`src/rtl/csr_pkg.sv`:
```
// Shared definitions for the CSR access sequencer: funct3 encodings, FSM states
// and the address fields that carry read-only and privilege information.
package csr_pkg;

    localparam logic [2:0] F3_RW  = 3'b001;
    localparam logic [2:0] F3_RS  = 3'b010;
    localparam logic [2:0] F3_RC  = 3'b011;
    localparam logic [2:0] F3_RWI = 3'b101;
    localparam logic [2:0] F3_RSI = 3'b110;
    localparam logic [2:0] F3_RCI = 3'b111;

    // funct3[1:0] selects the merge; funct3[2] selects the immediate operand.
    localparam logic [1:0] MODE_NONE = 2'b00;
    localparam logic [1:0] MODE_RW   = 2'b01;
    localparam logic [1:0] MODE_RS   = 2'b10;
    localparam logic [1:0] MODE_RC   = 2'b11;

    localparam int RO_HI   = 11;
    localparam int RO_LO   = 10;
    localparam int PRIV_HI = 9;
    localparam int PRIV_LO = 8;

    localparam logic [1:0] RO_TAG = 2'b11;

    typedef enum logic [1:0] {
        ST_IDLE  = 2'd0,
        ST_READ  = 2'd1,
        ST_WRITE = 2'd2,
        ST_DONE  = 2'd3
    } csr_state_e;

endpackage

```
`src/rtl/csr_write_value.sv`:
```
// Combinational merge of the old CSR value with the operand for the
// read-write, read-set and read-clear instruction forms.
module csr_write_value
    import csr_pkg::*;
(
    input  logic [1:0]  mode_i,
    input  logic [31:0] old_i,
    input  logic [31:0] operand_i,
    output logic [31:0] new_o
);

    always_comb begin
        new_o = operand_i;
        case (mode_i)
            MODE_RS: new_o = old_i | operand_i;
            MODE_RC: new_o = old_i & ~operand_i;
            default: new_o = operand_i;
        endcase
    end

endmodule

```
`src/rtl/csr_access_controller.sv`:
```
// Core-side CSR sequencer: IDLE -> READ -> WRITE -> DONE for one Zicsr instruction.
// Optional build macro CSR_PRIV_CHECK_EN adds currentPrivilege and an address privilege check.
module csr_access_controller
    import csr_pkg::*;
(
    input  logic        clk,
    input  logic        rst,
    input  logic        instrValid,
    output logic        instrReady,
    input  logic [2:0]  instrFunct3,
    input  logic [11:0] instrAddress,
    input  logic [31:0] instrOperand,
    input  logic [4:0]  instrRs1,
    input  logic [4:0]  instrRd,
    output logic        csrReadEnable,
    output logic [11:0] csrReadAddress,
    input  logic [31:0] csrReadData,
    input  logic        csrReadRequest,
    output logic        csrWriteEnable,
    output logic [11:0] csrWriteAddress,
    output logic [31:0] csrWriteData,
    input  logic        csrWriteRequest,
    output logic        resultValid,
    input  logic        resultReady,
    output logic [31:0] resultData,
`ifdef CSR_PRIV_CHECK_EN
    input  logic [1:0]  currentPrivilege,
`endif
    output logic        resultIllegal
);

    // Handshakes: a transfer happens on a clock edge where valid and ready are both 1.
    // instrReady is 1 only in IDLE; resultValid holds with stable data until resultReady.

    csr_state_e  state_q, state_d;
    logic [1:0]  mode_q, mode_d;
    logic [11:0] addr_q, addr_d;
    logic [31:0] op_q, op_d;
    logic [31:0] old_q, old_d;
    logic        do_read_q, do_read_d;
    logic        do_write_q, do_write_d;
    logic        illegal_q, illegal_d;
    logic [31:0] write_value;
    logic        instr_is_rw;

    csr_write_value u_write_value (
        .mode_i    (mode_q),
        .old_i     (old_q),
        .operand_i (op_q),
        .new_o     (write_value)
    );

    assign instr_is_rw = (instrFunct3[1:0] == MODE_RW);

    always_comb begin
        state_d         = state_q;
        mode_d          = mode_q;
        addr_d          = addr_q;
        op_d            = op_q;
        old_d           = old_q;
        do_read_d       = do_read_q;
        do_write_d      = do_write_q;
        illegal_d       = illegal_q;
        instrReady      = 1'b0;
        csrReadEnable   = 1'b0;
        csrReadAddress  = 12'h000;
        csrWriteEnable  = 1'b0;
        csrWriteAddress = 12'h000;
        csrWriteData    = 32'h0;
        resultValid     = 1'b0;
        resultData      = 32'h0;
        resultIllegal   = 1'b0;

        unique case (state_q)
            ST_IDLE: begin
                instrReady = 1'b1;
                if (instrValid) begin
                    mode_d     = instrFunct3[1:0];
                    addr_d     = instrAddress;
                    op_d       = instrFunct3[2] ? {27'd0, instrRs1} : instrOperand;
                    do_read_d  = !(instr_is_rw && (instrRd == 5'd0));
                    do_write_d = instr_is_rw || (instrRs1 != 5'd0);
                    old_d      = 32'h0;
                    illegal_d  = 1'b0;
                    state_d    = ST_READ;
                    if (instrFunct3[1:0] == MODE_NONE) begin
                        illegal_d = 1'b1;
                        state_d   = ST_DONE;
                    end
`ifdef CSR_PRIV_CHECK_EN
                    else if (instrAddress[PRIV_HI:PRIV_LO] > currentPrivilege) begin
                        illegal_d = 1'b1;
                        state_d   = ST_DONE;
                    end
`endif
                end
            end
            ST_READ: begin
                csrReadEnable  = do_read_q;
                csrReadAddress = addr_q;
                // A suppressed read behaves as an old value of zero for the merge.
                old_d          = do_read_q ? csrReadData : 32'h0;
                if (do_read_q && !csrReadRequest) begin
                    illegal_d = 1'b1;
                    state_d   = ST_DONE;
                end else begin
                    state_d   = ST_WRITE;
                end
            end
            ST_WRITE: begin
                if (do_write_q) begin
                    if (addr_q[RO_HI:RO_LO] == RO_TAG) begin
                        illegal_d = 1'b1;
                    end else begin
                        csrWriteEnable  = 1'b1;
                        csrWriteAddress = addr_q;
                        csrWriteData    = write_value;
                        if (!csrWriteRequest) begin
                            illegal_d = 1'b1;
                        end
                    end
                end
                state_d = ST_DONE;
            end
            ST_DONE: begin
                resultValid   = 1'b1;
                resultData    = illegal_q ? 32'h0 : old_q;
                resultIllegal = illegal_q;
                if (resultReady) begin
                    state_d = ST_IDLE;
                end
            end
            default: state_d = ST_IDLE;
        endcase

        // Reset silences every output in the same cycle so no strobe escapes.
        if (!rst) begin
            instrReady      = 1'b1;
            csrReadEnable   = 1'b0;
            csrReadAddress  = 12'h000;
            csrWriteEnable  = 1'b0;
            csrWriteAddress = 12'h000;
            csrWriteData    = 32'h0;
            resultValid     = 1'b0;
            resultData      = 32'h0;
            resultIllegal   = 1'b0;
        end
    end

    always_ff @(posedge clk) begin
        if (!rst) begin
            state_q    <= ST_IDLE;
            mode_q     <= MODE_NONE;
            addr_q     <= 12'h000;
            op_q       <= 32'h0;
            old_q      <= 32'h0;
            do_read_q  <= 1'b0;
            do_write_q <= 1'b0;
            illegal_q  <= 1'b0;
        end else begin
            state_q    <= state_d;
            mode_q     <= mode_d;
            addr_q     <= addr_d;
            op_q       <= op_d;
            old_q      <= old_d;
            do_read_q  <= do_read_d;
            do_write_q <= do_write_d;
            illegal_q  <= illegal_d;
        end
    end

endmodule

```
`config.mk`:
```
export PLATFORM = ihp-sg13g2
export DESIGN_NAME = csr_access_controller
export DESIGN_NICKNAME = d
export VERILOG_FILES = /design/src/rtl/csr_pkg.sv /design/src/rtl/csr_write_value.sv /design/src/rtl/csr_access_controller.sv
export SDC_FILE = /design/constraint.sdc
export NUM_CORES = 1
export LEC_CHECK = 0
export BUFFER_PORTS_ARGS = -buffer_cell sg13g2_buf_2
export CAP_MARGIN = 20
export CORE_ASPECT_RATIO = 1.2
export CORE_MARGIN = 20
export CORE_UTILIZATION = 28
export DETAILED_ROUTE_END_ITERATION = 10
export SLEW_MARGIN = 0
export SYNTH_ARGS = -nofsm -noshare
export SYNTH_HDL_FRONTEND = slang
export SYNTH_HIERARCHICAL = 1
export SYNTH_SLANG_ARGS = --single-unit
```
`constraint.sdc`:
```
create_clock -name clk -period 1.8 [get_ports clk]
set_input_delay 0.09 -clock clk [delete_from_list [all_inputs] [get_ports clk]]
set_output_delay 0.09 -clock clk [all_outputs]
set_load 0.01 [all_outputs]
```
`ihp-sg13g2_excerpts/config.mk`:
```
# Excerpt of ihp-sg13g2/config.mk
# A value set with ?= is a default, which the design's own settings replace.
export DONT_USE_CELLS += \
sg13g2_lgcp_1 \
sg13g2_sighold \
sg13g2_slgcp_1 \
sg13g2_dfrbp_2
export MIN_ROUTING_LAYER    ?= Metal2
export MAX_ROUTING_LAYER    ?= Metal5
```
`ihp-sg13g2_excerpts/tech.lef`:
```
# Excerpt of ihp-sg13g2/lef/sg13g2_tech.lef
LAYER Metal2
  TYPE ROUTING ;
  DIRECTION VERTICAL ;
  PITCH 0.48 ;
  WIDTH 0.20 ;
END Metal2
LAYER Metal3
  TYPE ROUTING ;
  DIRECTION HORIZONTAL ;
  PITCH 0.42 ;
  WIDTH 0.20 ;
END Metal3
LAYER Metal4
  TYPE ROUTING ;
  DIRECTION VERTICAL ;
  PITCH 0.48 ;
  WIDTH 0.20 ;
END Metal4
LAYER Metal5
  TYPE ROUTING ;
  DIRECTION HORIZONTAL ;
  PITCH 0.42 ;
  WIDTH 0.20 ;
END Metal5
# Excerpt of ihp-sg13g2/lef/sg13g2_stdcell.lef
SITE CoreSite
  CLASS CORE ;
  SIZE 0.48 BY 3.78 ;
END CoreSite
```
`ihp-sg13g2_excerpts/setRC.tcl`:
```
# Excerpt of ihp-sg13g2/setRC.tcl
# Resistance in kohm and capacitance in pF, per um of wire. Final timing uses extracted values instead.
set_layer_rc -layer Metal2 -resistance 2.53519E-03 -capacitance 1.69121E-04
set_layer_rc -layer Metal3 -resistance 1.54329E-03 -capacitance 1.82832E-04
set_layer_rc -layer Metal4 -resistance 6.31424E-04 -capacitance 1.66454E-04
set_layer_rc -layer Metal5 -resistance 6.84051E-04 -capacitance 8.57431E-05
set_wire_rc -signal -resistance 2.07259E-03 -capacitance 1.73072E-04
set_wire_rc -clock -resistance 2.48603E-03 -capacitance 1.44812E-04
```
`ihp-sg13g2_excerpts/cells.lib`:
```
/* Parts of the Liberty data used for synthesis and timing (excerpt, values as in the source). It
   holds, for a selection of cell families, the type with the most instances after synthesis of run
   1. It also covers part of the worst setup path after layout of run 1. Some of that path's arcs
   have their delay table, with only the index points near the path's slews and loads. Other cells,
   attributes and tables are omitted. */
/* ihp-sg13g2/lib/sg13g2_stdcell_typ_1p20V_25C.lib */
library (sg13g2_stdcell_typ_1p20V_25C) {
  delay_model : table_lookup;
  capacitive_load_unit (1,pf);
  leakage_power_unit : "1pW";
  time_unit : "1ns";
  voltage_unit : "1V";
  nom_temperature : 25;
  nom_voltage : 1.2;
  operating_conditions (sg13g2_stdcell_typ_1p20V_25C) {
    process : 1;
    temperature : 25;
    voltage : 1.2;
  }
  lu_table_template (TIMING_DELAY_7x7ds1) {
    variable_1 : input_net_transition;
    variable_2 : total_output_net_capacitance;
  }
  cell (sg13g2_a21oi_1) {
    area : 9.072;
    cell_leakage_power : 114.477;
    pin (Y) {
      direction : "output";
      function : "!((A1*A2)+B1)";
    }
    pin (A1) {
      direction : "input";
      capacitance : 0.00301392;
    }
    pin (A2) {
      direction : "input";
      capacitance : 0.00304949;
    }
    pin (B1) {
      direction : "input";
      capacitance : 0.00287829;
    }
  }
  cell (sg13g2_and2_1) {
    area : 9.072;
    cell_leakage_power : 137.61;
    pin (X) {
      direction : "output";
      function : "(A*B)";
    }
    pin (A) {
      direction : "input";
      capacitance : 0.00254256;
    }
    pin (B) {
      direction : "input";
      capacitance : 0.00253612;
    }
  }
  cell (sg13g2_buf_1) {
    area : 7.2576;
    pin (X) {
      direction : "output";
      function : "A";
      timing () {
        related_pin : "A";
        timing_sense : positive_unate;
        timing_type : combinational;
        cell_rise (TIMING_DELAY_7x7ds1) {
          index_1 ("0.0186, 0.0966");
          index_2 ("0.0234, 0.039");
          values ( \
            "0.115315, 0.158891", \
            "0.149228, 0.192875" \
          );
        }
        cell_fall (TIMING_DELAY_7x7ds1) {
          index_1 ("0.0966, 0.174");
          index_2 ("0.0234, 0.039, 0.0648");
          values ( \
            "0.142136, 0.177085, 0.234525", \
            "0.163464, 0.198522, 0.256115" \
          );
        }
      }
    }
    pin (A) {
      direction : "input";
      capacitance : 0.00226339;
    }
  }
  cell (sg13g2_buf_2) {
    area : 9.072;
    pin (X) {
      direction : "output";
      function : "A";
      timing () {
        related_pin : "A";
        timing_sense : positive_unate;
        timing_type : combinational;
        cell_rise (TIMING_DELAY_7x7ds1) {
          index_1 ("0.0966, 0.174");
          index_2 ("0.001, 0.0468");
          values ( \
            "0.0935084, 0.164723", \
            "0.117733, 0.190429" \
          );
        }
      }
    }
    pin (A) {
      direction : "input";
      capacitance : 0.00261926;
    }
  }
  cell (sg13g2_dfrbpq_1) {
    area : 48.9888;
    cell_leakage_power : 510.516;
    pin (Q) {
      direction : "output";
      function : "IQ";
      timing () {
        related_pin : "CLK";
        timing_sense : non_unate;
        timing_type : rising_edge;
        cell_rise (TIMING_DELAY_7x7ds1) {
          index_1 ("0.0186, 0.0966");
          index_2 ("0.001, 0.0234, 0.039");
          values ( \
            "0.156312, 0.221556, 0.264872", \
            "0.193883, 0.259702, 0.303134" \
          );
        }
      }
    }
    pin (CLK) {
      direction : "input";
      capacitance : 0.00276968;
    }
    pin (D) {
      direction : "input";
      capacitance : 0.00141962;
    }
    pin (RESET_B) {
      direction : "input";
      capacitance : 0.00508666;
    }
    ff (IQ,IQN) {
      clear : "RESET_B'";
      clocked_on : "CLK";
      next_state : "D";
    }
  }
  cell (sg13g2_nand2_1) {
    area : 7.2576;
    cell_leakage_power : 81.2456;
    pin (Y) {
      direction : "output";
      function : "!(A*B)";
    }
    pin (A) {
      direction : "input";
      capacitance : 0.00288593;
    }
    pin (B) {
      direction : "input";
      capacitance : 0.00297812;
    }
  }
  cell (sg13g2_nand3_1) {
    area : 9.072;
    pin (Y) {
      direction : "output";
      function : "!(A*B*C)";
      timing () {
        related_pin : "B";
        timing_sense : negative_unate;
        timing_type : combinational;
        cell_fall (TIMING_DELAY_7x7ds1) {
          index_1 ("0.0186, 0.0966, 0.174");
          index_2 ("0.001, 0.0234, 0.039");
          values ( \
            "0.0533148, 0.188643, 0.281644", \
            "0.0793009, 0.223065, 0.316535", \
            "0.0964369, 0.254611, 0.349713" \
          );
        }
      }
    }
    pin (A) {
      direction : "input";
      capacitance : 0.00287977;
    }
    pin (B) {
      direction : "input";
      capacitance : 0.00300949;
    }
    pin (C) {
      direction : "input";
      capacitance : 0.00297917;
    }
  }
  cell (sg13g2_nor3_1) {
    area : 9.072;
    pin (Y) {
      direction : "output";
      function : "!(A+B+C)";
      timing () {
        related_pin : "C";
        timing_sense : negative_unate;
        timing_type : combinational;
        cell_rise (TIMING_DELAY_7x7ds1) {
          index_1 ("0.0186, 0.0966, 0.174");
          index_2 ("0.001, 0.0234");
          values ( \
            "0.05497, 0.255903", \
            "0.079928, 0.28532", \
            "0.0963977, 0.315647" \
          );
        }
      }
    }
    pin (A) {
      direction : "input";
      capacitance : 0.00301098;
    }
    pin (B) {
      direction : "input";
      capacitance : 0.00302226;
    }
    pin (C) {
      direction : "input";
      capacitance : 0.00289876;
    }
  }
}
```
The excerpt's cells in the synthesized netlist of run 1:

Cells by type
* nand2_1: count 90, area 653.2 um^2
* dfrbpq_1: count 83, area 4066.1 um^2
* a21oi_1: count 77, area 698.5 um^2
* and2_1: count 59, area 535.2 um^2
* nor3_1: count 39, area 353.8 um^2
* buf_2: count 15, area 136.1 um^2
* buf_1: count 14, area 101.6 um^2
* nand3_1: count 1, area 9.1 um^2
* other types (20): count 197, area 2450.0 um^2
* all cells: count 575, area 9003.7 um^2

Slew, load and delay along the final worst setup path of run 1:

Loads are pin plus wire capacitance. Wire resistance can move a delay away from a plain table lookup.

* path type: register to output
* launch clock arrival: 0.3005 ns

Arc by arc
* dfrbpq_1: pins CLK->Q, transitions rise->rise, wire delay to the input 0.0000 ns, slew at the input 0.0297 ns, fanout 3, load 0.0114 pF, arc delay 0.1920 ns
* buf_1: pins A->X, transitions rise->rise, wire delay to the input 0.0001 ns, slew at the input 0.0554 ns, fanout 7, load 0.0306 pF, arc delay 0.1513 ns
* nand3_1: pins B->Y, transitions rise->fall, wire delay to the input 0.0001 ns, slew at the input 0.1305 ns, fanout 2, load 0.0165 pF, arc delay 0.1907 ns
* buf_1: pins A->X, transitions fall->fall, wire delay to the input 0.0002 ns, slew at the input 0.1628 ns, fanout 8, load 0.0402 pF, arc delay 0.1976 ns
* buf_1: pins A->X, transitions fall->fall, wire delay to the input 0.0009 ns, slew at the input 0.1304 ns, fanout 8, load 0.0383 pF, arc delay 0.1843 ns
* nor3_1: pins C->Y, transitions fall->rise, wire delay to the input 0.0010 ns, slew at the input 0.1244 ns, fanout 1, load 0.0067 pF, arc delay 0.1391 ns
* buf_2: pins A->X, transitions rise->rise, wire delay to the input 0.0001 ns, slew at the input 0.1308 ns, fanout 1, load 0.0160 pF, arc delay 0.1276 ns

* arrival time: 1.4856 ns
* required time: 1.7100 ns
* path slack: 0.2244 ns

==> results.ini, run 1 <==
[critical_path]
r2r_start=state_q[1]
end_kind=output port
worstSetupStartpoint=state_q[0]
rrSetupSlack_ns=0.49
timing.rr.end=old_q[10]
critPathKind=reg -> out
r2r_cells=7
cp_max_fo=8
required_ns=1.71
crit_arrival_ns=1.49
worstSetupStartpointType=flip-flop

[yosys]
synth-seq-area-share_pct=45.2
netlist_area_um2=9000
synth.ff_latch_count=83
yosysWarnings=4
avgSynthCellArea_um2=15.7
netlist_instances=575
yosysUniqueCellTypes=28

[global_routing]
grt_first_pass_wirelength_um=37800
use_metal2_pct=18.4
grt.total_usage_pct=7.08
grt_pass1_vias=5237
metal3_usage_pct=10.6
grt_overflow=0
grt_max_degree=17
grt-busiest-layer=Metal2
metal4_usage_pct=0.297
antenna_found_initial=0

[pwr]
leakage_uw=1.24
swShare_pct=19.3
power_frac_seq_pct=51.4
power.density_nw_per_um2=412
p_switching_uw=1040
power_frac_comb_pct=11.6
cell_internal_pwr_uw=4330
worst_ir_drop_vdd_uv=6010
p_clk_share_pct=37.0
p_total_uw=5370

[cts]
clock-sinks=83
clk_latency_ns=0.30
cts_tree=built
cts_resized=0
clkSlewWorstSetupHoldPaths_ns=0.03
cts_made_buffers=17
cts_root_buf=buf_8
h-tree-depth=4
clk_path_buf_depth=2

[die]
core_area_um2=31500
die_h_um=236
io_pins=188
start_util_pct=28.6
die_area_um2=48200
die_w_um=204
tapCellCount=0
rows=51

[placement]
dpl.hpwl_um=20500
portBuffers=187
gp_congestion=0.556

[layout]
finalNetCount=1053
num_antenna_cells=0
syn_to_final_growth_pct=44.7
fillers=1983
layout-drive-gt1-share_pct=25.4

[timing]
finalMaxSlewViolations=0
rsz0062_at_grt=false
fin_worst_skew_ns=0.00547
relSlewSlack_pct=87.1
tightest_slew_ns=0.323
tns_ns=0
fmax_mhz=635
drv_fanout=1
hold_violations=0
min_period_ns=1.58
post-route-period-util_pct=87.5
finalSetupViolCount=0

[worst_hold_path]
hold_class=in -> reg
hold_depth=4
min_to=illegal_q
hp-start=csrWriteRequest

[drt]
drtPass1Iterations=4
antenna_left=0
vias_per_cell=5.22
wl_metal2_um=14200
drt_iter0_drc=245
wl_per_cell_um=26.3
vias=5061
routed_wl_um=25500
dr_wl_metal4_um=767
drc=0
wl_metal3_um=10500

[flow_run]
cap_violations=0

[run_status]
status=complete, but fails checks
violations=fanout limit

## power by group through the flow
stage / combinational [uW] / sequential (uW) / clock, uW
after global routing: 693 / 2770 / 2110
after detailed placement: 516 / 2790 / 0
after floorplan: 384 / 2760 / 0
after CTS: 621 / 2760 / 2030
after global placement: 512 / 2780 / 0
final: 623 / 2760 / 1990
## cell usage after synthesis
cell | n | area share [%]
buf_8 | 17 | 4.5
nor3_2 | 2 | 0.36
mux2_1 | 5 | 1.0
buf_1 | 14 | 1.1
a21oi_2 | 30 | 4.8
tiehi | 1 | 0.081
nor3_1 | 39 | 3.9
buf_16 | 4 | 2.0
or2_1 | 1 | 0.10
inv_1 | 37 | 2.2
and2_1 | 59 | 5.9
nor4_1 | 2 | 0.24
nand2b_1 | 3 | 0.30
dfrbpq_1 | 83 | 45
and3_1 | 1 | 0.14
a221oi_1 | 1 | 0.16
o21ai_1 | 5 | 0.50
nor2_2 | 2 | 0.24
buf_2 | 15 | 1.5
buf_4 | 5 | 0.81
nand2_1 | 90 | 7.3
a21oi_1 | 77 | 7.8
nand3b_1 | 29 | 4.1
nor2_1 | 17 | 1.4
nand3_1 | 1 | 0.10
a22oi_1 | 32 | 3.9
nand2_2 | 2 | 0.24
or4_1 | 1 | 0.16
## placed cells by master, fill, tap and decap left out, types with 2 or more instances in the layout
cell	count
buf_2	192
nand2_1	90
dfrbpq_1	83
tiehi	83
a21oi_1	77
dlygate4sd3_1	77
buf_1	67
and2_1	59
inv_1	50
nor3_1	39
a22oi_1	32
a21oi_2	30
nand3b_1	29
nor2_1	17
buf_16	16
o21ai_1	5
mux2_1	5
nand2b_1	3
nor2_2	2
nand2_2	2
nor4_1	2
nor3_2	2
## metrics by stage
| stage | setup WS (ns) | instances | hold slack [ns] | utilization [%] | area (um2) |
|---|---|---|---|---|---|
| 2_1_floorplan | 0.920 | 657 | 0.189 | - | 9600 |
| 3_3_place_gp | 0.512 | 862 | 0.257 | 34.8 | 10900 |
| 3_5_place_dp | 0.504 | 862 | 0.260 | 34.8 | 10900 |
| 4_1_cts | 0.199 | 967 | 0.00279 | 41.3 | 13000 |
| 5_1_grt | 0.0316 | 969 | 0.0346 | 41.4 | 13000 |
| 6_report | 0.224 | 969 | 0.0499 | 41.4 | 13000 |
## critical path, stage by stage, from the launching register on
cell and delay [ns]:
dfrbpq_1 0.19, buf_1 0.15, nand3_1 0.19, buf_1 0.20, buf_1 0.18, nor3_1 0.14, buf_2 0.13
## layout make-up
type / instances / area, um2 / share of cell area [%]
Clock buffer: 17 / 749 / 5.75
Timing Repair Buffer: 337 / 3500 / 26.9
Inverter: 37 / 201 / 1.55
Sequential cell: 83 / 4070 / 31.2
Clock inverter: 13 / 70.8 / 0.543
Tie cell: 83 / 602 / 4.62
Multi-Input combinational cell: 399 / 3840 / 29.5
## state kept, by name (all words and copies together) (netlist names)
register and flops:
do_write_q 1, op_q 32, old_q 32, state_q 2
mode_q 2, do_read_q 1, illegal_q 1, addr_q 12
## worst max-delay path by stage
stage                          end
floorplan                  op_q[2]
global placement         old_q[10]
CTS                 resultData[16]
detailed placement       old_q[10]
finish              resultData[21]
global route        resultData[21]
## per-layer routing
layer,part of all wire [%],up-vias
Metal1,-,2693
Metal2,56,2274
Metal3,41,94
Metal4,3.0,0
Metal5,0,-
## logic make-up (layout without fill, tap and decap cells)
family / count (synthesis) / in the layout / synth area share (%)
mux: 5 / 5 / 1.01
flops: 83 / 83 / 45.2
compound gates: 145 / 145 / 17.1
buf+inv: 92 / 404 / 12.2
other cells: 1 / 83 / 0.0806
simple gates: 249 / 249 / 24.5
## timing repair
| action | in CTS | in global routing |
|---|---|---|
| hold buffers | 75 | 2 |
| setup endpoints to repair | 0 | 0 |
| setup buffers | 0 | 0 |
| hold endpoints to repair | 75 | 2 |
No activity file was read; power rests on OpenSTA's default activity.
==> inputs of run 2 (changes only) <==
- CORE_ASPECT_RATIO: 1.2 -> 0.6
==> run 2 against run 1 <==
The run still ends with fanout limit unresolved; critical path depth stayed put; total power about the same; combinational power hardly changed; critical endpoint is now csrWriteData[23]; largest power group unchanged.
==> results.ini, run 2 (synthesis gave the netlist of run 1 again) <==
[pwr]
worst_ir_drop_vdd_uv=5630
power.density_nw_per_um2=415
leakage_uw=1.23

[drt]
vias_per_cell=5.20
antenna_left=0
drtPass1Iterations=4
vias=5025
drc=0
routed_wl_um=26400
wl_per_cell_um=27.4
drt_iter0_drc=155

[die]
die_w_um=272
tapCellCount=0
rows=36
die_h_um=179
core_area_um2=31400
die_area_um2=48600
io_pins=188
start_util_pct=28.7

[timing]
finalSetupViolCount=0
fin_hold_ws_ns=0.0147
fmax_mhz=639
relSlewSlack_pct=88.6
post-route-period-util_pct=87.0
rsz0062_at_grt=false
hold_violations=0
drv_fanout=1
tightest_slew_ns=0.285
fin_worst_skew_ns=0.00359
min_period_ns=1.57
tns_ns=0
finalMaxSlewViolations=0

[critical_path]
crit_arrival_ns=1.48
end_kind=output port
worstSetupStartpointType=flip-flop
cp_max_fo=8
critPathKind=reg -> out
required_ns=1.71

[global_routing]
grt.total_usage_pct=7.15
grt_pass1_vias=5503
grt_overflow=0
grt_max_degree=17
antenna_found_initial=0
grt_first_pass_wirelength_um=38700

[layout]
num_antenna_cells=0
syn_to_final_growth_pct=43.9
finalNetCount=1050
finalNonFillerCells=966
final_common_cell=buf_2
layout_common_cells=buf_2, nand2_1, dfrbpq_1, tiehi, a21oi_1
layout-drive-gt1-share_pct=25.1
top_regs=old_q x32, op_q x32, addr_q x12

[placement]
gp_congestion=0.578
post-place-cells=863
portBuffers=187
dpl.hpwl_um=21200

[cts]
clkSlewWorstSetupHoldPaths_ns=0.03
cts_made_buffers=17
clk_latency_ns=0.30
clock-sinks=83
postCtsSetupBuffers=0
cts_root_buf=buf_8
clk_path_buf_depth=2
cts_tree=built
h-tree-depth=4

[worst_hold_path]
hold_class=in -> reg

[flow_run]
cap_violations=0

[run_status]
status=complete, but fails checks
violations=fanout limit

## run 2: cell count changes in the layout (fill, tap and decap cells not counted)
cell           delta
buf_2             -4
dlygate4sd3_1     -4
buf_1             +5
## run 2: area by class of cell
class	count	area (um2)
Fill cell	1987	18500
Sequential cell	83	4070
Multi-Input combinational cell	399	3840
Timing Repair Buffer	334	3430
Clock buffer	17	749
Tie cell	83	602
Inverter	37	201
Clock inverter	13	70.8
## run 2: metal layers
layer | routed length (um) | track usage (%) | up-vias
Metal1 | - | - | 2683
Metal2 | 13200 | 16.1 | 2299
Metal4 | 278 | 0.110 | 0
Metal3 | 12900 | 12.8 | 43
Metal5 | 0 | 0 | -
## run 2: path summary, 6_finish.rpt
path | to | slack (ns) | cells after the start | startpoint
max | csrWriteData[23] | 0.23 | 6 | state_q[1]
min | illegal_q | 0.01 | 3 | rst
max reg2reg | old_q[2] | 0.57 | 6 | state_q[0]
min reg2reg | mode_q[0] | 0.30 | 2 | mode_q[0]
## run 2: timing repair
| item | in CTS | in global routing |
|---|---|---|
| gates resized for setup | 0 | 0 |
| hold endpoints to repair | 73 | 0 |
| hold buffers | 73 | 0 |
## run 2: power by group
group | total (uW) | internal, uW | switching [uW]
Clock | 1980 | 1350 | 633
Combinational | 624 | 282 | 342
Sequential | 2760 | 2690 | 71.5
Total | 5370 | 4330 | 1050
## run 2: worst max-delay path, stage by stage (launching register included)
cell      delay, ns
dfrbpq_1       0.23
nand2b_1       0.10
nor3_1         0.18
buf_1          0.25
buf_1          0.20
and2_1         0.13
buf_2          0.08
## run 2: per-stage QoR
step	cell area [um2]	power (uW)	util, %	setup WS (ns)
after floorplan	9600	3140	-	0.920
after CTS	13000	5410	41.3	0.193
after global placement	10900	3300	34.9	0.559
after detailed placement	10900	3300	34.9	0.526
after global routing	13000	5570	41.3	0.0313
final	13000	5370	41.3	0.234
